--- src/rtl/sb_config_loader.sv ---
`default_nettype none
// ============================================================================
// Module   : sb_config_loader
// Purpose  : Loads a wide switch-box configuration word from a narrow
//            valid/ready word stream. Words are collected in a shadow
//            register and copied to config_out in one step on commit, so
//            the fabric never sees a partially loaded configuration.
// Revision : 1.0 - initial release
// ----------------------------------------------------------------------------
// Ports
//   clock        in   1             rising-edge clock
//   nreset       in   1             synchronous active-low reset
//   start        in   1             begin a new load (honoured in IDLE only)
//   abort        in   1             cancel the load (honoured in LOAD only)
//   data_in      in   WORD_WIDTH    configuration word
//   data_valid   in   1             data_in holds a valid word
//   data_ready   out  1             loader accepts a word this cycle
//   config_out   out  CONFIG_WIDTH  committed configuration
//   config_valid out  1             config_out holds a complete load
//   done         out  1             one-cycle pulse after commit
//   busy         out  1             state is not IDLE
//   word_count   out  clog2(N+1)    words accepted in the current load
// ============================================================================
module sb_config_loader #(
  parameter int CONFIG_WIDTH = 264,
  parameter int WORD_WIDTH   = 8
) (
  input  logic                                          clock,
  input  logic                                          nreset,
  input  logic                                          start,
  input  logic                                          abort,
  input  logic [WORD_WIDTH-1:0]                         data_in,
  input  logic                                          data_valid,
  output logic                                          data_ready,
  output logic [CONFIG_WIDTH-1:0]                       config_out,
  output logic                                          config_valid,
  output logic                                          done,
  output logic                                          busy,
  output logic [$clog2(CONFIG_WIDTH/WORD_WIDTH+1)-1:0]  word_count
);

  // CONFIG_WIDTH must be an exact multiple of WORD_WIDTH; any remainder
  // bits would never be written by a word.
  localparam int C_NUM_WORDS = CONFIG_WIDTH / WORD_WIDTH;
  localparam int C_CNT_W     = $clog2(C_NUM_WORDS + 1);

  localparam logic [C_CNT_W-1:0] C_LAST_IDX = C_CNT_W'(C_NUM_WORDS - 1);
  localparam logic [C_CNT_W-1:0] C_CNT_ONE  = C_CNT_W'(1);

  typedef enum logic [1:0] {
    ST_IDLE   = 2'd0,
    ST_LOAD   = 2'd1,
    ST_COMMIT = 2'd2
  } state_t;

  state_t                    r_state;
  state_t                    w_state_nxt;

  logic [CONFIG_WIDTH-1:0]   r_shadow;
  logic [CONFIG_WIDTH-1:0]   r_config;
  logic                      r_config_valid;
  logic                      r_done;
  logic [C_CNT_W-1:0]        r_word_count;

  logic                      w_in_idle;
  logic                      w_in_load;
  logic                      w_in_commit;
  logic                      w_accept;
  logic                      w_last_word;
  logic [C_NUM_WORDS-1:0]    w_word_we;

  // --------------------------------------------------------------------------
  // State decode and handshake
  // --------------------------------------------------------------------------
  assign w_in_idle   = (r_state == ST_IDLE);
  assign w_in_load   = (r_state == ST_LOAD);
  assign w_in_commit = (r_state == ST_COMMIT);

  // Abort wins over a simultaneous handshake: the word on that cycle is
  // dropped rather than written into the shadow register.
  assign w_accept    = w_in_load && data_valid && !abort;
  assign w_last_word = (r_word_count == C_LAST_IDX);

  // One write enable per word slot, selected by the running word count.
  genvar gi;
  generate
    for (gi = 0; gi < C_NUM_WORDS; gi++) begin : g_word_we
      assign w_word_we[gi] = w_accept && (r_word_count == C_CNT_W'(gi));
    end
  endgenerate

  // --------------------------------------------------------------------------
  // FSM state register
  // --------------------------------------------------------------------------
  always_ff @(posedge clock) begin
    if (!nreset) begin
      r_state <= ST_IDLE;
    end else begin
      r_state <= w_state_nxt;
    end
  end

  // --------------------------------------------------------------------------
  // FSM next-state logic
  // --------------------------------------------------------------------------
  always_comb begin
    w_state_nxt = r_state;
    case (r_state)
      ST_IDLE: begin
        // abort has no meaning here, so start alone decides.
        if (start) begin
          w_state_nxt = ST_LOAD;
        end
      end
      ST_LOAD: begin
        if (abort) begin
          w_state_nxt = ST_IDLE;
        end else if (w_accept && w_last_word) begin
          w_state_nxt = ST_COMMIT;
        end
      end
      ST_COMMIT: begin
        // Single-cycle state; start and abort are not looked at.
        w_state_nxt = ST_IDLE;
      end
      default: begin
        w_state_nxt = ST_IDLE;
      end
    endcase
  end

  // --------------------------------------------------------------------------
  // Word counter
  // --------------------------------------------------------------------------
  // Cleared when a load starts and on abort; otherwise it holds its final
  // value after a commit so the full count stays observable until the next
  // load begins. It can only reach C_NUM_WORDS, because the last accepted
  // word moves the FSM out of LOAD.
  always_ff @(posedge clock) begin
    if (!nreset) begin
      r_word_count <= '0;
    end else if (w_in_idle && start) begin
      r_word_count <= '0;
    end else if (w_in_load && abort) begin
      r_word_count <= '0;
    end else if (w_accept) begin
      r_word_count <= r_word_count + C_CNT_ONE;
    end
  end

  // --------------------------------------------------------------------------
  // Shadow register
  // --------------------------------------------------------------------------
  // Word k lands at bits [k*WORD_WIDTH +: WORD_WIDTH]; word 0 is the LSBs.
  always_ff @(posedge clock) begin
    if (!nreset) begin
      r_shadow <= '0;
    end else if (w_in_idle && start) begin
      r_shadow <= '0;
    end else begin
      for (int k = 0; k < C_NUM_WORDS; k++) begin
        if (w_word_we[k]) begin
          r_shadow[k*WORD_WIDTH +: WORD_WIDTH] <= data_in;
        end
      end
    end
  end

  // --------------------------------------------------------------------------
  // Committed configuration and done pulse
  // --------------------------------------------------------------------------
  // config_out is only ever written here, on the edge that ends COMMIT, so
  // the fabric sees the previous configuration throughout a load and the
  // new one appears in a single step.
  always_ff @(posedge clock) begin
    if (!nreset) begin
      r_config       <= '0;
      r_config_valid <= 1'b0;
      r_done         <= 1'b0;
    end else begin
      r_done <= 1'b0;
      if (w_in_commit) begin
        r_config       <= r_shadow;
        r_config_valid <= 1'b1;
        r_done         <= 1'b1;
      end
    end
  end

  // --------------------------------------------------------------------------
  // Outputs
  // --------------------------------------------------------------------------
  assign data_ready   = w_in_load;
  assign busy         = !w_in_idle;
  assign config_out   = r_config;
  assign config_valid = r_config_valid;
  assign done         = r_done;
  assign word_count   = r_word_count;

endmodule

`default_nettype wire
--- config.mk ---
export PLATFORM = asap7
export DESIGN_NAME = sb_config_loader
export DESIGN_NICKNAME = d
export VERILOG_FILES = /design/src/rtl/sb_config_loader.sv
export SDC_FILE = /design/constraint.sdc
export NUM_CORES = 1
export LEC_CHECK = 0
export BUFFER_PORTS_ARGS = -buffer_cell BUFx2_ASAP7_75t_R
export CAP_MARGIN = 10
export CORE_ASPECT_RATIO = 0.5
export CORE_MARGIN = 1
export CORE_UTILIZATION = 39
export CORNER = TC
export CTS_CLUSTER_DIAMETER = 8
export DETAILED_ROUTE_END_ITERATION = 8
export SLEW_MARGIN = 10
export SYNTH_ARGS = -nofsm -noshare
export SYNTH_HDL_FRONTEND = slang
export SYNTH_SLANG_ARGS = --single-unit
--- constraint.sdc ---
# times in ps, capacitances in fF
create_clock -name clock -period 260 [get_ports clock]
set_input_delay 26 -clock clock [delete_from_list [all_inputs] [get_ports clock]]
set_output_delay 26 -clock clock [all_outputs]
set_load 5 [all_outputs]
==> impl_results.md, run 1 <==
* Placed cells at 2578
* Post-Synthesis Cell Area at 315.4 µm²
* Flop-to-flop setup slack at -38 ps
* Worst-Margin Slew at 154.3 ps
* Critical path arrival at 384 ps
* Detail Route Antenna Nets at 0
* Core Region at 802.7 µm²
* Clock share of power at 0.417
* Failing checks: setup timing
* First-pass GRT wire length at 11.09 mm
* Via Count at 21.95k
* Required @ worst endpoint at 347 ps
* H-Tree Depth at 1
* WHS Path Cells at 3
* M3 WL at 3.868 mm
* Die height at 22.11 µm
* Clock sink total at 538
* Max-slew headroom at 0.5178
* Status: complete, but fails checks
* WL M4 at 565 µm
* Worst Slack Setup Final at -37.74 ps
* Via count of the first global-routing pass at 19.23k
* Share of layout cells above drive strength 1 at 0.4145
* Port-buffer cells at 286
* Seq. cell area at 156.9 µm²
* Most common cell in the netlist: DFFHQNx1
* Synth area leader: DFFHQNx1
* Synth area leaders: DFFHQNx1 50%, OA211x2 13%, AOI221x1 11%
* Starting density of the core at 0.3929
* Worst-skew pair later-pin latency at 101 ps
* Sw Share at 0.2273
* Worst Path Class, Setup: reg -> reg
* Avg Cell Area, Syn at 0.1443 µm²
* Worst Hold Path EP: r_shadow[157]
* Slowest stage delay, CP at 62 ps
* Nets@finish at 2523
* Max Slew Vio Count at 0
* First drt pass iteration count at 6
* Max Fclk at 3359 MHz
* Synth Flop Type: DFFHQNx1
* Pre-CTS WS at -14.05 ps
* Static leakage at 0.4213 µW
* Maxcap violations at 0
* CP top delay family: buffers and inverters
* Post-synth top area share at 0.4975
* Via density at 8.078
* Period utilization at 1.145
* Worst-path cell chain: BUFx3, BUFx6f, OR5x1, BUFx6f, BUFx12f, NOR2x1, BUFx6f, AOI221x1
* DRT iter0 DRCs at 734
* Switch Pwr at 1019 µW
* Wl on M2 at 3.045 mm
* Unique masters post-synth at 27
* TritonCTS buffer count at 28
* Synth warnings at 1
* Critical path launch point type: register
* GR Overflow Total at 0
* RSZ-0062 raised after global routing: yes
* Clock-pin slew on the worst setup and hold paths at 18 ps
* Min-delay src: data_in[5]
* Die area at 933.2 µm²
* Hold Slack at 7.631 ps
* Yosys reg bits at 538
* Die Width at 42.21 µm
* Detailed placement HPWL at 5.064 mm
* Part of the power in registers at 0.546
* Setup-failing EPs final at 532
* Routed Wire Length at 7.789 mm
* Tot Pwr at 4483 µW
* Comb pwr share at 0.038
* P_int at 3463 µW
* WP depth at 8
* Sequential element share of the synthesized area at 0.4975
* Post-route DRC at 0
* Reg-to-reg endpoint: r_shadow[48]
* Total GRT Usage at 0.09309
* Area Growth Syn to Fin at 19.99%
* PD cells at 11850 nW/µm²
* Antenna cells at 0
* Cell Count, Final, Fillers Out at 2717
* Average wire per cell in the routed design at 2.867 µm
* Slowest-stage cell, CP: DFFHQNx2
* Sum of buffers and inverters on the critical path at 5
* Clock skew at 10.52 ps
* Final Hold Viols at 0
* RePlAce Congestion at 0.5506
* CTS tree: done
* Max clock buf depth at 3
* Multi-input logic area at 129.0 µm²
* Ys async rst share at 0
* Syn_nets at 2199
* # fillers at 3783
* Top post-synthesis cells by count: 538 x DFFHQNx1, 366 x INVx1, 361 x OA211x2, 185 x BUFx2, 184 x NAND2x1
* Root buffer cell: BUFx8
* Mapped Cells at 2186
* CP endpoint kind: register
* Worst r2r src: r_state[0]
* Largest net degree at the start of global routing at 67
* Crit path top cell by count: BUFx6f
* Worst reg2reg path depth at 8
* IO Count at 287
* CP max FO at 16
* Row count at 74
* Min cycle time layout at 297.7 ps
* Worst vdd ir at 5.407 mV
* Hold/Removal Path Class: in -> reg
## flip-flops by register name (all words and copies together) (netlist names)
name	flops
done	1
word_count	6
r_shadow	264
config_valid	1
r_state	2
config_out	264
## placed cells by master, fill, tap and decap left out, drive strengths merged
| master | n |
|---|---|
| XNOR2 | 2 |
| AOI221 | 168 |
| OR5 | 42 |
| NAND2 | 184 |
| AND4 | 7 |
| DFFHQN | 538 |
| BUF | 564 |
| AO32 | 1 |
| OA211 | 361 |
| AND5 | 6 |
| AND2 | 12 |
| AO21 | 85 |
| OR3 | 50 |
| AND3 | 9 |
| INV | 379 |
| NOR2 | 69 |
| CKINVDC | 4 |
| AO31 | 1 |
| OR4 | 44 |
| OA21 | 3 |
| OR2 | 2 |
## what timing repair did
| action | CTS | global route |
|---|---|---|
| pin swaps | 29 | 67 |
| gates cloned | 16 | 31 |
| hold buffers | 9 | 0 |
| gates resized for setup | 105 | 175 |
| setup endpoints to repair | 403 | 537 |
| hold endpoints to repair | 15 | 0 |
| setup buffers | 13 | 21 |
## power by group through the flow
stage	sequential (µW)	clock [µW]	combinational, µW
floorplan	2540	0	108
detailed placement	2540	0	148
finish	2450	1870	169
global route	2440	1950	175
global placement	2540	0	148
CTS	2450	1880	159
## worst register-to-register path: stages, from the launching register on
cell	delay, ps
DFFHQNx2	62
BUFx3	25
BUFx6f	18
OR5x1	48
BUFx6f	25
BUFx12f	22
NOR2x1	19
BUFx6f	30
AOI221x1	33
## per-layer routing
metal,part of all wire,vias up,GRT usage
M1,-,8247,-
M2,0.39,12244,0.2181
M3,0.50,1137,0.1955
M4,0.073,319,0.01737
M5,0.040,0,0.02062
M6,0,0,0
M7,0,-,0
## per-stage QoR
step           instance area (µm²)    util  TNS (ps)
2_1_floorplan                316.2       -    -375.3
3_3_place_gp                 342.1  0.4261    -848.5
3_5_place_dp                 342.1  0.4261     -1080
4_1_cts                      364.1  0.4536    -12042
5_1_grt                      378.4  0.4714    -12986
6_report                     378.4  0.4714    -10575
## cell families after synthesis
group           share of synthesized area
compound gates                     0.2679
buf+inv                            0.1086
flops                              0.4975
simple gates                       0.1250
xor+xnor                         0.001017
## worst max path at each step
stage,from,end,slack (ps)
after floorplan,r_state[0],r_shadow[144],-7
after global placement,r_state[0],r_shadow[178],-13
after detailed placement,r_state[0],r_shadow[178],-14
after CTS,r_state[0],r_shadow[96],-41
after global routing,r_state[0],r_shadow[99],-40
final,r_state[0],r_shadow[48],-38
## area by class of cell
type,instances,share of cell area
inverters,373,0.04370
clock buffers,41,0.03021
repair buffers,523,0.1507
multi-input cells,1046,0.3408
flip-flops and latches,538,0.4146
well taps,186,0.01433
clock inverters,10,0.005549
No activity file was read; power rests on OpenSTA's default activity.
==> run 2, diff against run 1 <==
--- a/config.mk
+++ b/config.mk
@@ -7,12 +7,12 @@
 export LEC_CHECK = 0
 export BUFFER_PORTS_ARGS = -buffer_cell BUFx2_ASAP7_75t_R
 export CAP_MARGIN = 10
-export CORE_ASPECT_RATIO = 0.5
 export CORE_MARGIN = 1
 export CORE_UTILIZATION = 39
 export CORNER = TC
 export CTS_CLUSTER_DIAMETER = 8
 export DETAILED_ROUTE_END_ITERATION = 8
+export GPL_TIMING_DRIVEN = 0
 export SLEW_MARGIN = 10
 export SYNTH_ARGS = -nofsm -noshare
 export SYNTH_HDL_FRONTEND = slang
==> run 2 against run 1 <==
The flow still finishes with violations (setup timing). Design area grew 1.9%. Sequential share of layout area shrank 0.79 points. Worst hold slack worse by 3.3 ps. Core utilization up 0.76 points. Sequential power about the same. Fmax grew 0.88%. Critical path depth is 1 higher. Combinational power up 15%. Global-route usage up 1.8 points. Critical endpoint is now config_out[222]. Largest power group unchanged. Highest routed layer unchanged.
==> impl_results.md, run 2 (synthesis gave the netlist of run 1 again) <==
* Detailed placement HPWL at 6.499 mm
* Wl on M2 at 3.592 mm
* Row count at 105
* Worst reg2reg path depth at 9
* Min-delay src: data_in[1]
* Via Count at 23.40k
* Average wire per cell in the routed design at 3.162 µm
* Min cycle time layout at 295.1 ps
* Reg-to-reg endpoint: config_out[222]
* CP top delay family: buffers and inverters
* DP Area at 344.0 µm²
* Final Hold Viols at 0
* TritonCTS buffer count at 35
* # fillers at 3933
* Failing checks: setup timing
* Crit path top cell by count: BUFx6f
* Core Region at 805.3 µm²
* Clock skew at 10.01 ps
* Share of layout cells above drive strength 1 at 0.4286
* WHS Path Cells at 3
* Hold/Removal Path Class: in -> reg
* Clock sink total at 538
* CTS tree: done
* Worst r2r src: r_state[0]
* Required @ worst endpoint at 336 ps
* Area Growth Syn to Fin at 22.30%
* Antenna cells at 0
* Slowest-stage cell, CP: DFFHQNx1
* Root buffer cell: BUFx8
* First-pass GRT wire length at 12.65 mm
* Max clock buf depth at 3
* Status: complete, but fails checks
* WL M4 at 924 µm
* Multi-input logic area at 129.1 µm²
* WP depth at 9
* Post-route design area at 385.7 µm²
* Die area at 926.3 µm²
* RePlAce Congestion at 0.5924
* Total GRT Usage at 0.1114
* Worst-path cell chain: BUFx6f, BUFx6f, BUFx6f, AND2x6, BUFx12f, BUFx6f, BUFx12f, NAND2x1, OA211x2
* Starting density of the core at 0.3916
* Most frequent cells in the layout: 538 x DFFHQNx1, 385 x BUFx2, 365 x INVx1
* Slowest stage delay, CP at 66 ps
* CP endpoint kind: register
* Hold Slack at 4.346 ps
* IO Count at 287
* Seq. cell area at 156.9 µm²
* Sum of buffers and inverters on the critical path at 6
* PD cells at 12250 nW/µm²
* Post-route DRC at 0
* Fin Setup TNS at -9935 ps
* M3 WL at 4.299 mm
* Critical path launch point type: register
* Worst Slack Setup Final at -35.14 ps
* Largest net degree at the start of global routing at 24
* H-Tree Depth at 2
* Detail Route Antenna Nets at 0
* Commonest non-fill, non-tap cell in the layout: DFFHQNx1
* Worst-skew pair later-pin latency at 95 ps
* Static leakage at 0.4231 µW
* Worst Path Class, Setup: reg -> reg
* Flop-to-flop setup slack at -35 ps
* RSZ-0062 raised after global routing: yes
* Setup-failing EPs final at 459
* Die Width at 30.44 µm
* Period utilization at 1.135
* Routed Wire Length at 9.088 mm
* Clock-pin slew on the worst setup and hold paths at 17 ps
* Worst-Margin Slew at 107.5 ps
* Via count of the first global-routing pass at 20.15k
* Worst Hold Path EP: r_shadow[241]
* Max Fclk at 3388 MHz
* Worst vdd ir at 4.605 mV
* Port-buffer cells at 277
* DRT iter0 DRCs at 581
* Max Slew Vio Count at 0
* GR Overflow Total at 0
* Die height at 30.44 µm
* Maxcap violations at 0
* Critical path arrival at 371 ps
* Max-slew headroom at 0.6639
* CP max FO at 6
* Via density at 8.143
* First drt pass iteration count at 4
* Nets@finish at 2600
## run 2: cell count changes in the layout (fill, tap and decap cells not counted), moves of 5 or more
| cell | before | now |
|---|---|---|
| BUFx2 | 290 | 385 |
| INVx3 | 7 | 2 |
| BUFx4f | 7 | 24 |
| NAND2x2 | 73 | 60 |
| BUFx3 | 74 | 54 |
| BUFx6f | 94 | 87 |
| NAND2x1 | 111 | 124 |
| BUFx10 | 10 | 5 |
## run 2: cell type report
| type | count | area share |
|---|---|---|
| clock buffer | 50 | 0.03527 |
| inverter | 373 | 0.04287 |
| clock inverter | 11 | 0.004952 |
| tap | 263 | 0.01989 |
| buffer | 222 | 0.06930 |
| timing repair buffer | 370 | 0.08623 |
| sequential | 538 | 0.4068 |
| multi-input combinational | 1047 | 0.3347 |
## run 2: worst max path at each step
stage | from | slack [ps] | endpoint
final | r_state[0] | -35 | config_out[222]
after global routing | r_state[0] | -39 | config_out[222]
after CTS | r_state[0] | -32 | r_shadow[199]
after detailed placement | r_state[0] | -63 | r_shadow[227]
after global placement | r_state[0] | -62 | r_shadow[195]
after floorplan | r_state[0] | -7 | r_shadow[144]
## run 2: worst reg2reg max path: cells and delay by family, from the launching register on
| family | cells | stage delay [ps] |
|---|---|---|
| buffers and inverters | 6 | 137 |
| and+or+nand+nor | 2 | 44 |
| AOI/OAI and AO/OA | 1 | 29 |
| DFF | 1 | 66 |
## run 2: layer usage
layer / part of all wire / global-route usage
M5: 0.030 / 0.02122
M2: 0.40 / 0.2635
M4: 0.10 / 0.03493
M7: 0 / 0
M6: 0 / 0
M3: 0.47 / 0.2234
## run 2: metrics by stage
stage | util | power (µW) | std cells | worst slack [ps]
global route | 0.4789 | 4800 | 2874 | -38.69
global placement | 0.4272 | 2688 | 2726 | -62.28
detailed placement | 0.4272 | 2690 | 2726 | -63.17
floorplan | - | 2649 | 2186 | -6.747
finish | 0.4789 | 4725 | 2874 | -35.14
CTS | 0.4592 | 4719 | 2834 | -32.35
## run 2: where the power goes
group,total [µW],leakage [µW],internal [µW],switching [µW]
sequential,2460,0.118,2460,0.893
clock,2070,0.0229,1130,941
combinational,194,0.283,65.3,129
## run 2: timing repair
action | in CTS | in global routing
setup buffers | 29 | 21
cloned | 11 | 24
pin swaps | 27 | 67
endpoints found under the setup margin | 471 | 481
hold endpoints to repair | 26 | 0
gates resized for setup | 199 | 243
hold buffers | 11 | 0
==> run 3, diff against run 2 <==
--- a/config.mk
+++ b/config.mk
@@ -13,6 +13,7 @@
 export CTS_CLUSTER_DIAMETER = 8
 export DETAILED_ROUTE_END_ITERATION = 8
 export GPL_TIMING_DRIVEN = 0
+export REMOVE_ABC_BUFFERS = 1
 export SLEW_MARGIN = 10
 export SYNTH_ARGS = -nofsm -noshare
 export SYNTH_HDL_FRONTEND = slang
==> run 3 against run 2 <==
The flow still finishes with violations (setup timing). Non-clock buffer count fell by 53. Flip-flop and latch count did not move. Global-route usage fell by 0.48 points. Core utilization rose by 2.1 points. Critical path depth did not move. Cell count fell by 1.2%. Worst hold slack improved by 3.0 ps.
==> impl_results.md, run 3 (synthesis gave the netlist of run 1 again) <==
* Via count of the first global-routing pass at 20.02k
* Die height at 30.44 µm
* Critical path arrival at 410 ps
* DRT iter0 DRCs at 634
* H-Tree Depth at 2
* First drt pass iteration count at 4
* Max-slew headroom at 0.4509
* Most frequent cells in the layout: 531 x DFFHQNx1, 364 x INVx1, 361 x OA211x2
* Part of the power in registers at 0.494
* Switch Pwr at 1157 µW
* Min-delay src: abort
* M3 WL at 4.275 mm
* Clock share of power at 0.465
* GR Overflow Total at 0
* Commonest non-fill, non-tap cell in the layout: DFFHQNx1
* Max clock buf depth at 3
* Static leakage at 0.4672 µW
* Hold Slack at 7.396 ps
* Die Width at 30.44 µm
* CP top delay family: buffers and inverters
* Total GRT Usage at 0.1066
* Average wire per cell in the routed design at 3.077 µm
* Setup-failing EPs final at 537
* Worst r2r src: r_state[1]
* PD cells at 12370 nW/µm²
* Min cycle time layout at 329.6 ps
* Antenna cells at 0
* Max Slew Vio Count at 0
* Root buffer cell: BUFx8
* CP max FO at 8
* Required @ worst endpoint at 341 ps
* Cell Count, Final, Fillers Out at 2840
* Clock-pin slew on the worst setup and hold paths at 17 ps
* RSZ-0062 raised after global routing: yes
* Critical path launch point type: register
* Maxcap violations at 0
* Worst Path Class, Setup: reg -> reg
* Worst-skew pair later-pin latency at 97 ps
* CTS tree: done
* IO Count at 287
* Clock skew at 12.06 ps
* Detailed placement HPWL at 4.928 mm
* Worst vdd ir at 5.350 mV
* Post-route DRC at 0
* Wl on M2 at 3.361 mm
* Worst-path cell chain: BUFx16f, CKINVDCx16, OR5x2, BUFx6f, BUFx12f, NOR2x2, BUFx6f, BUFx12f, AOI221x1
* Failing checks: setup timing
* RePlAce Congestion at 0.5308
* WL M4 at 855 µm
* Core Region at 805.3 µm²
* Largest net degree at the start of global routing at 100
* Slowest-stage cell, CP: DFFHQNx2
* Sw Share at 0.2323
* Via density at 8.068
* Placed cells at 2564
* Final Hold Viols at 0
* Starting density of the core at 0.3916
* Sum of buffers and inverters on the critical path at 6
* TritonCTS buffer count at 38
* Slowest stage delay, CP at 70 ps
* Worst Slack Setup Final at -69.56 ps
* Detail Route Antenna Nets at 0
* Nets@finish at 2562
* Port-buffer cells at 286
* Worst-Margin Slew at 175.7 ps
* Via Count at 22.91k
* Clock sink total at 538
* First-pass GRT wire length at 12.29 mm
* Max Fclk at 3034 MHz
* Post-route design area at 402.4 µm²
* Comb pwr share at 0.041
* Status: complete, but fails checks
* Period utilization at 1.268
* P_int at 3822 µW
* Fin Setup TNS at -23528 ps
* Setup crit start: r_state[1]
* Tot Pwr at 4980 µW
* Area Growth Syn to Fin at 27.60%
* Die area at 926.3 µm²
* CP endpoint kind: register
* DP Area at 338.7 µm²
* Row count at 105
* Share of layout cells above drive strength 1 at 0.4509
* Hold/Removal Path Class: in -> reg
* Routed Wire Length at 8.740 mm
## run 3: changes by cell type in the layout (fill, tap and decap cells not counted), moves of 7 or more
cell / delta
BUFx4f: -13
DFFHQNx1: -7
NAND2x2: +51
BUFx12f: +37
NAND2x1: -48
BUFx16f: +15
OR4x2: +12
BUFx2: -100
OR4x1: -9
OR3x2: +8
DFFHQNx2: +7
OR3x1: -8
## run 3: worst paths after layout
| path | end | slack, ps | cells past startpoint |
|---|---|---|---|
| worst max-delay path | r_shadow[73] | -70 | 9 |
| worst min-delay path | r_state[1] | 7 | 4 |
| worst max register to register | r_shadow[73] | -70 | 9 |
| worst min register to register | r_shadow[77] | 59 | 1 |
## run 3: layout make-up
type | count | area, µm²
sequential | 538 | 157.0
clock buffer | 54 | 15.21
timing repair inverter | 4 | 0.6124
timing repair buffer | 539 | 67.18
inverter | 373 | 17.12
tap | 263 | 7.669
clock inverter | 14 | 3.893
multi-input combinational | 1055 | 133.7
fill | 3663 | 402.9
## run 3: tightest hold or removal path, cell delays in order
cell,delay (ps)
BUFx2,26
INVx1,26
AND3x1,23
AND2x2,20
## run 3: power by group through the flow
| stage | sequential, µW | clock [µW] | combinational (µW) |
|---|---|---|---|
| after floorplan | 2550 | 0 | 52.2 |
| after global placement | 2550 | 0 | 107 |
| after detailed placement | 2540 | 0 | 141 |
| after CTS | 2460 | 2330 | 193 |
| after global routing | 2450 | 2410 | 210 |
| final | 2460 | 2320 | 203 |
## run 3: per-layer routing
| layer | GRT usage | share of wire |
|---|---|---|
| M5 | 0.01911 | 0.027 |
| M6 | 0 | 0.00069 |
| M3 | 0.2193 | 0.49 |
| M7 | 0 | 0 |
| M4 | 0.03125 | 0.098 |
| M2 | 0.2485 | 0.38 |
## run 3: repair_timing
| action | 4_1_cts | 5_1_grt |
|---|---|---|
| endpoints found under the setup margin | 546 | 540 |
| resized for setup | 245 | 255 |
| setup buffers | 99 | 55 |
| pin swaps | 84 | 86 |
| cloned | 40 | 24 |
| hold buffers | 5 | 0 |
| endpoints found under the hold margin | 45 | 0 |
## run 3: stage by stage
stage / util / worst slack [ps]
after floorplan: - / -760.1
after global placement: 0.4049 / -1333
after detailed placement: 0.4206 / -253.8
after CTS: 0.4777 / -62.24
after global routing: 0.4997 / -76.34
final: 0.4997 / -69.56
